**config.mk**
```make
export PLATFORM = asap7
export DESIGN_NAME = serial_frame_receiver
export DESIGN_NICKNAME = d
export VERILOG_FILES = /design/src/rtl/serial_frame_receiver.sv
export SDC_FILE = /design/constraint.sdc
export NUM_CORES = 1
export LEC_CHECK = 0
export ABC_AREA = 0
export BUFFER_PORTS_ARGS = -buffer_cell BUFx2_ASAP7_75t_R
export CAP_MARGIN = 20
export CORE_UTILIZATION = 39
export CORNER = BC
export DETAILED_ROUTE_END_ITERATION = 6
export PLACE_DENSITY_LB_ADDON = 0.1
export SYNTH_ARGS = -nofsm -noshare
export SYNTH_HDL_FRONTEND = slang
export SYNTH_SLANG_ARGS = --single-unit
```
**constraint.sdc**
```tcl
# times in ps, capacitances in fF
create_clock -name CLK -period 430 [get_ports CLK]
set_clock_uncertainty 5 [all_clocks]
set_input_delay 86 -clock CLK [delete_from_list [all_inputs] [get_ports CLK]]
set_output_delay 86 -clock CLK [all_outputs]
set_load 5 [all_outputs]
```
**src/rtl/serial_frame_receiver.sv**
```systemverilog
// 8N1 serial receiver: synchronizes RX, samples each bit at its centre and
// presents the byte on DATA with a one-cycle VALID (or FRAME_ERR) pulse.
module serial_frame_receiver #(
    parameter int CLKS_PER_BIT = 16
) (
    input  logic       CLK,
    input  logic       RST,
    input  logic       RX,
    output logic [7:0] DATA,
    output logic       VALID,
    output logic       FRAME_ERR,
    output logic       BUSY
);

    localparam int CW = $clog2(CLKS_PER_BIT);
    localparam logic [CW-1:0] HALF_LAST = CW'(CLKS_PER_BIT / 2 - 1);
    localparam logic [CW-1:0] BIT_LAST  = CW'(CLKS_PER_BIT - 1);

    typedef enum logic [2:0] {
        ST_IDLE,
        ST_START,
        ST_DATA,
        ST_STOP,
        ST_RECOVER
    } state_t;

    state_t        state, state_next;
    logic          sync1, rx_s;
    logic [CW-1:0] cnt, cnt_next;
    logic [2:0]    idx, idx_next;
    logic [7:0]    shreg, shreg_next;
    logic [7:0]    data_next;
    logic          valid_next, ferr_next;

    // Both synchronizer flops reset to the idle (high) line level.
    always_ff @(posedge CLK) begin
        if (RST) begin
            sync1 <= 1'b1;
            rx_s  <= 1'b1;
        end else begin
            sync1 <= RX;
            rx_s  <= sync1;
        end
    end

    always_ff @(posedge CLK) begin
        if (RST) begin
            state     <= ST_IDLE;
            cnt       <= '0;
            idx       <= '0;
            shreg     <= '0;
            DATA      <= '0;
            VALID     <= 1'b0;
            FRAME_ERR <= 1'b0;
        end else begin
            state     <= state_next;
            cnt       <= cnt_next;
            idx       <= idx_next;
            shreg     <= shreg_next;
            DATA      <= data_next;
            VALID     <= valid_next;
            FRAME_ERR <= ferr_next;
        end
    end

    always_comb begin
        state_next = state;
        cnt_next   = cnt;
        idx_next   = idx;
        shreg_next = shreg;
        data_next  = DATA;
        valid_next = 1'b0;
        ferr_next  = 1'b0;
        case (state)
            ST_IDLE: begin
                if (!rx_s) begin
                    state_next = ST_START;
                    cnt_next   = '0;
                end
            end
            ST_START: begin
                // A start bit that is gone by mid-bit was a glitch.
                if (cnt == HALF_LAST) begin
                    if (!rx_s) begin
                        state_next = ST_DATA;
                        cnt_next   = '0;
                        idx_next   = '0;
                    end else begin
                        state_next = ST_IDLE;
                    end
                end else begin
                    cnt_next = cnt + CW'(1);
                end
            end
            ST_DATA: begin
                if (cnt == BIT_LAST) begin
                    shreg_next = {rx_s, shreg[7:1]};
                    cnt_next   = '0;
                    idx_next   = idx + 3'd1;
                    if (idx == 3'd7) begin
                        state_next = ST_STOP;
                    end
                end else begin
                    cnt_next = cnt + CW'(1);
                end
            end
            ST_STOP: begin
                if (cnt == BIT_LAST) begin
                    cnt_next = '0;
                    if (rx_s) begin
                        data_next  = shreg;
                        valid_next = 1'b1;
                        state_next = ST_IDLE;
                    end else begin
                        ferr_next  = 1'b1;
                        state_next = ST_RECOVER;
                    end
                end else begin
                    cnt_next = cnt + CW'(1);
                end
            end
            ST_RECOVER: begin
                // Wait out a held-low (break) line before looking for a start.
                if (rx_s) begin
                    state_next = ST_IDLE;
                end
            end
            default: begin
                state_next = ST_IDLE;
            end
        endcase
    end

    assign BUSY = (state == ST_START) || (state == ST_DATA) || (state == ST_STOP);

endmodule

```
Word-level counts from Yosys, hierarchy flattened
Index checks and enable logic that the tools add are counted.
- output and inout port bits: 11
- register bits: 30
- logic and storage cells: 57
- input port bits: 3
- add/subtract/negate cells: 2
- eq/ne operators: 14
- reduce and logical (&&, ||, !) cells: 11
- mux-type cells: 19
- bitwise gates (word level): 2
- operator list (kind ; count):
    $mux W3 ; 10
    $pmux W3 S5 ; 1
    $ne A2 B2 Y1 const B ; 7
    $mux W4 ; 3
    $pmux W4 S3 ; 1
    $eq A3 B2 Y1 const B ; 2
    $eq A3 B3 Y1 const B ; 2
    $pmux W3 S2 ; 1
    $reduce_and A6 Y1 ; 1
    $add A4 B1 Y4 const B ; 1
    $eq A4 B3 Y1 const B ; 1
    $eq A4 B4 Y1 const B ; 1
    $reduce_and A4 Y1 ; 1
    $add A3 B1 Y3 const B ; 1
    $eq A3 B1 Y1 const B ; 1
    $logic_not A3 Y1 ; 1
    $reduce_and A3 Y1 ; 1
    $reduce_bool A3 Y1 ; 1
    $reduce_or A3 Y1 ; 1
    $logic_or A1 B1 Y1 ; 2
    $mux W1 ; 2
    $mux W2 ; 1
    $not A1 Y1 ; 2
    $reduce_and A2 Y1 ; 1
    2 further kinds ; 2

Logic depth before layout (Yosys ltp)
Gate-level depths: netlist (run 1).
- depth in word-level cells: 4
- depth in mapped cells: 7
- mapped depth without buffers: 5

Least setup slack after synthesis (run 1)
OpenSTA, ideal clock, no wires.
- path kind: input -> register
- start: input port RST
- end: register idx[1]
- setup slack: 237.9 ps
- stages: 4
- arrival time: 171.7 ps
- required time: 409.6 ps
- setup time: 15.4 ps
- path through: BUFx2 > INVx1 > BUFx2 > AND4x2
- RTL lines (item ; RTL line ; source):
    from (decl) ; 7 ; input logic RST,
    to (signal assigned) ; 58 ; idx <= idx_next;
    to (decl) ; 30 ; logic [2:0] idx, idx_next;
No word-level cell between the ends.

Final worst setup path (run 1)
- start: register state[1]
- end: output port BUSY
- longest elaborated chain between the ends: 3
- elaborated cells between the ends (all ways): 5
- those cells by class: eq/ne (3); reduce/logical (2)
- RTL lines (item ; RTL line ; source):
    from (decl) ; 27 ; state_t state, state_next;
    from (signal assigned) ; 56 ; state <= state_next;
    $eq A3 B1 Y1 / $eq A3 B2 Y1 (equally long branches) ; 134 ; assign BUSY = (state == ST_START) || (state == ST_DATA) || (state == ST_STOP);
    $logic_or A1 B1 Y1 ; 134 ;
    $logic_or A1 B1 Y1 * ; 134 ;
    to (decl) ; 12 ; output logic BUSY
Mark *: on every way between the ends. The rest lies on a longest branch, timed or not.

==> run metrics, run 1 <==
Synth Net Count=about 180; Area growth, synth to finish=10.27%; synth top area cells=DFFHQNx1, OA211x2, NAND2x1; Synth async-reset ratio=0%; ant diodes=0; Pins Over Slew Limit=0; drt wl/cell=1.464 µm; syn avg cell area=around 0.12 µm²; GRT Total Usage=~5.3%; Post-CTS Setup Inserts=0; Seq/Total Area, Yosys=between 40% and 50%; Commonest cells post-synth=DFFHQNx1, INVx1, NAND2x1; most common cell in the netlist=DFFHQNx1; final sum of negative setup slack=0 ps; final worst path period need=about 280 ps; cts repair resizes=0; Clk Latency, worst-skew pair=roughly 37 ps; vias in the first global route=1322; Compound-Gate Fraction of Synth Area=21.90%; Max Cap Viol=0; Worst Path Arrival=approximately 190 ps; main combinational cell family by area after synthesis=simple AND/OR/NAND/NOR gates; Vias/cell=5.902; post-DP HPWL=238.6 µm; Max-slew headroom=65.88%; element type at the critical path start=flip-flop; total CTS buffers=5; Initial Util=between 40% and 50%; Yosys top cell area share=roughly two fifths; critical path class=reg2out; clock transition at the registers of the reported paths=approximately 21 ps; CTS H-tree lvls=2; global-route wire length before repair=603 µm; final core occ=between 40 and 50%; core footprint=around 54 µm²; CTS root buffer=BUFx2; Simple-Gate Fraction of Synth Area=between 20% and 30%; Yosys top cell by area=DFFHQNx1; Die Y=9.413 µm; Least-Margin Pin Slew=between 100 and 150 ps; DR vias=approximately 1400; RSZ-0062 raised after global routing=false; share of cells above drive strength 1=a little over 30%; First DRT Iteration DRCs=59; I/O pins=14; HP Class=reg2reg; Hold Buf Count CTS=0; First-pass DRT Iterations=3; grt ovf=0; Final Hold Viols=0; Lkg Pwr=about 14 nW; Die ar.=~89 µm²; Worst EP required=between 300 and 400 ps; row cnt=27; Power per Cell Area=about 12000 nW/µm²; fin crit share=roughly 65%; Sink Count=30; Mapped Cells=between 150 and 200; Worst Setup End Kind=output pin; nets=between 150 and 200; Buffers on Ports=13; Synth Warn #=1; Die X=roughly 9.4 µm; largest net degree at the start of global routing=25; CTS Buffer Depth=2; Yosys cell types=26; outcome=finished clean; Primary FF master, synth=DFFHQNx1; XOR/XNOR Fraction of Synth Area=0%; post-synthesis adder-cell area fraction=0%; TritonCTS clock tree=built; WL final=around 340 µm; Fmax=around 3600 MHz; Final setup viols=0; Mapped Area=21.43 µm²; drt drc=0; routability cong.=just over 0.5; Max FO, Critical Path=15; Detail Route Antenna Nets=0; Worst VDD drop=1877 µV; flops & latches, synth=30
state kept, by name (all words and copies together), names as in the netlist:
| signal | flops |
|---|---|
| DATA | 8 |
| shreg | 8 |
| cnt | 4 |
| idx | 3 |
| state | 3 |
| FRAME_ERR | 1 |
| VALID | 1 |
| rx_s | 1 |
| sync1 | 1 |
critical path: stages (launching register included):
cell and delay (ps):
DFFHQNx1 75, INVx1 24, OA21x2 26, BUFx2 21
area by class of cell:
| cell class | count | area [µm²] |
|---|---|---|
| Timing Repair Buffer | 13 | 0.9477 |
| Inverter | 29 | 1.268 |
| Multi-Input combinational cell | 102 | 10.26 |
| Sequential cell | 30 | 8.748 |
| Fill cell | 275 | 29.90 |
| Clock buffer | 7 | 0.8311 |
| Tap cell | 54 | 1.575 |
layer usage:
metal  share of wire [%]  routed length, µm  up-vias  track usage (%)
M6                     0                  0        0                0
M5                   2.0                  7        0            1.947
M4                   5.5                 19       13            2.375
M7                     0                  0        -                0
M3                    48                164       39            10.00
M1                     -                  -      593                -
M2                    44                153      742            11.82
layout by cell type, fill, tap and decap left out, drive strengths merged:
cell type and count:
AOI211 1, AND2 3, OA211 20, OA21 5, NOR2 5, DFFHQN 30
OA22 1, AO21 7, OR3 10, INV 29, AND4 4, OR2 4
OR4 5, OAI21 1, NOR3 1, BUF 20, AO32 1, NAND2 26
AOI21 2, OAI22 2, AO221 1, AND3 3
per-stage QoR:
| step | power (W) | cells | area (µm²) | hold slack (ps) | setup WS (ps) |
|---|---|---|---|---|---|
| 2_1_floorplan | 0.0001976 | 172 | 21.43 | 25.38 | 237.9 |
| 3_3_place_gp | 0.0002042 | 228 | 22.80 | 25.82 | 185.4 |
| 3_5_place_dp | 0.0002045 | 228 | 22.80 | 26.01 | 184.5 |
| 4_1_cts | 0.0002847 | 235 | 23.63 | 26.29 | 151.9 |
| 5_1_grt | 0.0002916 | 235 | 23.63 | 27.45 | 144.2 |
| 6_report | 0.0002833 | 235 | 23.63 | 25.85 | 152.2 |
worst paths after layout:
kind | startpoint | end | slack [ps] | cells past startpoint
worst max-delay path | state[1] | BUSY | 152 | 3
worst min register to register | sync1 | rx_s | 26 | 1
worst min-delay path | sync1 | rx_s | 26 | 1
worst max register to register | state[2] | DATA[0] | 182 | 5
report_power, final:
group	total [W]	internal (W)	switching, W
registers	0.000130	0.000114	0.0000155
clock network	0.0000829	0.0000469	0.0000360
logic	0.0000706	0.0000339	0.0000367
total	0.000283	0.000195	0.0000882
cells by family (layout without fill, tap and decap cells):
kind of cell / after synthesis / in the layout
simple gates: 61 / 61
compound gates: 41 / 41
buf+inv: 40 / 49
flops: 30 / 30
(Power assumes the default switching activity.)
==> run 2: changes to the inputs <==
- clock period: 430 -> 250 ps (I/O delays scaled with it)
==> run metrics, run 2 (synthesis gave the netlist of run 1 again) <==
pre-CTS WS=approximately 42 ps; wl on M2=151 µm; largest net degree at the start of global routing=18; most frequent cells in the layout=DFFHQNx1, INVx1, NAND2x1; HP Class=in2reg; Worst Setup End Kind=output pin; placed cell area=about 23 µm²; Max FO, Critical Path=10; Worst VDD drop=roughly 4400 µV; top sig layer=M5; nets=189; Clock Power Share=about a third; Initial Util=about two fifths; RSZ-0062 raised after global routing=false; Vias/cell=6.058; Max Cap Viol=0; final worst path period need=between 200 and 250 ps; core footprint=roughly 54 µm²; share of cells above drive strength 1=33.16%; Least-Margin Pin Slew=just under 100 ps; post-DP HPWL=257 µm; WL M4=approximately 22 µm; Placed Instances=233; clock transition at the registers of the reported paths=approximately 23 ps; Buffers on Ports=13; Seq pwr share=40.7%; Area growth, synth to finish=13.81%; global-route wire length before repair=between 500 and 600 µm; commonest non-fill, non-tap cell in the layout=DFFHQNx1; internal power=around 0.00037 W; final sum of negative setup slack=0 ps; Pins Over Slew Limit=0; DR vias=roughly 1500; WL final=around 360 µm; Sink Count=30; P_sw=about 0.00016 W; grt ovf=0; Worst EP required=a little under 200 ps; outcome=finished clean; First DRT Iteration DRCs=44; Final Total Pwr=0.0005333 W; Post-CTS Setup Inserts=0; Comb power frac=about a quarter; drt wl/cell=1.481 µm; vias in the first global route=1337; Power per Cell Area=21860 nW/µm²; I/O pins=14; Die X=around 9.4 µm; Lkg Pwr=about 15 nW; critical path class=reg2out; drt drc=0; Die Y=between 9 and 10 µm; Max-slew headroom=between 60% and 70%; routability cong.=about 0.50; Die ar.=around 89 µm²; GRT Total Usage=5.290%; Fmax=4425 MHz; cts repair resizes=0; Final WS setup=between 20 and 25 ps; CTS Buffer Depth=2; Clk Latency, worst-skew pair=~37 ps; Final Hold Viols=0; routed wl M3=about 180 µm; ant diodes=0; post-route insts no fill=between 200 and 250; total CTS buffers=5; CTS H-tree lvls=2; Hold Buf Count CTS=0; final instance area=24.39 µm²; Final setup viols=0; Switching Fraction=~30%; TritonCTS clock tree=built; Worst Path Arrival=between 150 and 200 ps; Detail Route Antenna Nets=0; row cnt=27; element type at the critical path start=flip-flop; CTS root buffer=BUFx2; First-pass DRT Iterations=5; fin crit share=around nine tenths; Largest regs=DATA x8, shreg x8, cnt x4
-- run 2: cell types whose count changed in the layout (fill, tap and decap cells not counted) --
cell | before | now
BUFx12 | 2 | 1
BUFx24 | 0 | 1
BUFx3 | 0 | 5
BUFx4f | 0 | 1
-- run 2: path summary, 6_finish.rpt --
check                start  endpoint  slack, ps  cells past startpoint
setup / recovery  state[0]      BUSY         24                      3
hold / removal          RX     sync1         19                      2
setup reg to reg    cnt[0]   DATA[5]         41                      4
hold reg to reg      sync1      rx_s         26                      1
-- run 2: cell type report --
| cell class | instances | area, µm² |
|---|---|---|
| fillers | 294 | 29.15 |
| multi-input cells | 102 | 10.26 |
| flip-flops and latches | 30 | 8.748 |
| well taps | 54 | 1.575 |
| repair buffers | 18 | 1.385 |
| inverters | 29 | 1.268 |
| clock buffers | 8 | 1.152 |
-- run 2: per-layer routing --
| layer | up-vias | global-route usage, % |
|---|---|---|
| M1 | 604 | - |
| M2 | 779 | 11.39 |
| M3 | 63 | 10.54 |
| M4 | 14 | 2.422 |
| M5 | 0 | 1.315 |
| M6 | 0 | 0 |
| M7 | - | 0 |
-- run 2: through the flow --
stage,hold WS [ps],utilization (%)
floorplan,25.38,-
global placement,25.59,43.41
detailed placement,25.90,43.41
CTS,18.09,45.56
global route,16.61,45.56
finish,18.78,45.56
-- run 2: worst max-delay path: stages, from the launching register on --
cell      delay, ps
DFFHQNx1         60
INVx1            28
OA21x2           25
BUFx2            20
-- run 2: power by group through the flow --
stage / clock network [W] / logic, W / registers (W)
floorplan: 0 / 0.000124 / 0.000216
global placement: 0 / 0.000132 / 0.000224
detailed placement: 0 / 0.000132 / 0.000224
CTS: 0.000185 / 0.000133 / 0.000217
global route: 0.000191 / 0.000139 / 0.000218
finish: 0.000184 / 0.000133 / 0.000217
==> run 3: changes to the inputs <==
==> constraint.sdc (replaced) <==
# times in ps, capacitances in fF
create_clock -name CLK -period 250 [get_ports CLK]
set_clock_uncertainty 5 [all_clocks]
set_input_delay 12.5 -clock CLK [delete_from_list [all_inputs] [get_ports CLK]]
set_output_delay 12.5 -clock CLK [all_outputs]
set_load 5 [all_outputs]
==> run metrics, run 3 (synthesis gave the netlist of run 1 again) <==
WHS Endpoint=VALID; critical path class=reg2reg; Area growth, synth to finish=12.31%; Detail Route Antenna Nets=0; FF-to-FF End=DATA[5]; Initial Util=about two fifths; largest net degree at the start of global routing=25; Power per Cell Area=~19000 nW/µm²; most frequent cells in the layout=DFFHQNx1, INVx1, NAND2x1; Worst R2R Start=cnt[0]; vias in the first global route=about 1300; Final Hold Viols=0; clock transition at the registers of the reported paths=between 20 and 25 ps; core footprint=53.54 µm²; Vias/cell=approximately 6; CTS Buffer Depth=2; final sum of negative setup slack=0 ps; Lkg Pwr=about 15 nW; placed cell area=about 23 µm²; Largest regs=DATA x8, shreg x8, cnt x4; WL final=approximately 350 µm; pre-CTS WS=43.82 ps; fin crit share=~83%; hold path start=RST; Worst Setup End Kind=flip-flop; CTS H-tree lvls=2; Pins Over Slew Limit=0; GRT Total Usage=about 5.1%; global-route wire length before repair=about 570 µm; element type at the critical path start=flip-flop; First-pass DRT Iterations=2; Die X=approximately 9.4 µm; total CTS buffers=5; RSZ-0062 raised after global routing=false; Worst Hold Depth=4; Buffers on Ports=13; final instance area=~24 µm²; routability cong.=slightly above 0.5; FF-to-FF setup slack=around 44 ps; HP Class=in2reg; Die Y=approximately 9.4 µm; I/O pins=14; Sink Count=30; commonest non-fill, non-tap cell in the layout=DFFHQNx1; Clk Latency, worst-skew pair=approximately 36 ps; cts repair resizes=0; Least-Margin Pin Slew=between 100 and 150 ps; nets=roughly 190; Worst EP required=approximately 270 ps; worst r2r path cells=4; drt wl/cell=approximately 1.4 µm; Final setup viols=0; ant diodes=0; Fmax=between 4000 and 5000 MHz; Max Cap Viol=0; TritonCTS clock tree=built; DR vias=roughly 1400; Worst Path Arrival=230 ps; Max-slew headroom=about two thirds; outcome=finished clean; Die ar.=~89 µm²; First DRT Iteration DRCs=24; grt ovf=0; post-DP HPWL=between 200 and 250 µm; final worst path period need=206.4 ps; drt drc=0; Final WS setup=43.62 ps; Max FO, Critical Path=16; share of cells above drive strength 1=roughly 34%; CTS root buffer=BUFx2; final-layout fill cell count=just under 300; row cnt=27; Worst VDD drop=4210 µV
run 3: worst max path at each step:
| stage | start | end | slack (ps) | cells after the start |
|---|---|---|---|---|
| 2_1_floorplan | cnt[0] | idx[2] | 60 | 6 |
| 3_3_place_gp | cnt[0] | DATA[6] | 46 | 4 |
| 3_5_place_dp | cnt[0] | DATA[1] | 44 | 4 |
| 4_1_cts | cnt[0] | DATA[1] | 46 | 4 |
| 5_1_grt | cnt[0] | DATA[1] | 39 | 4 |
| 6_report | cnt[0] | DATA[5] | 44 | 4 |
run 3: through the flow:
stage          util [%]  instances  power (W)  hold WS [ps]
2_1_floorplan         -        172  0.0003399         12.05
5_1_grt           44.96        244  0.0004648        0.3835
6_report          44.96        244  0.0004514         1.673
3_3_place_gp      43.25        232  0.0003557         23.87
4_1_cts           44.96        244  0.0004536         1.079
3_5_place_dp      43.25        232  0.0003554         23.84
run 3: critical path: stages, from the launching register on:
cell and delay [ps]:
DFFHQNx1 52, OR4x1 41, OR3x1 58, NAND2x1 17, OA211x2 21
run 3: layout make-up:
class / count / area [µm²] / area share [%]
multi-input cells: 102 / 10.26 / 42.64
flip-flops and latches: 30 / 8.748 / 36.34
repair buffers: 22 / 1.662 / 6.905
well taps: 54 / 1.575 / 6.541
inverters: 29 / 1.268 / 5.270
clock buffers: 6 / 0.4811 / 1.999
clock inverters: 1 / 0.07290 / 0.3028
run 3: where the power goes:
group          internal, W  total, W  switching (W)  leakage (nW)
clock            0.0000387  0.000101      0.0000622         0.353
combinational    0.0000627  0.000134      0.0000710          9.77
sequential        0.000196  0.000217      0.0000205          4.88
run 3: layer usage:
metal / vias up / global-route usage [%] / wire length (µm)
M6: 0 / 0 / 0
M1: 611 / - / -
M2: 774 / 10.79 / 146
M3: 51 / 9.717 / 168
M5: 0 / 1.558 / 8
M4: 11 / 2.562 / 21
M7: - / 0 / 0
run 3: timing repair:
item | CTS | global route
setup buffers | 0 | 0
endpoints found under the hold margin | 7 | 0
hold buffers | 5 | 0
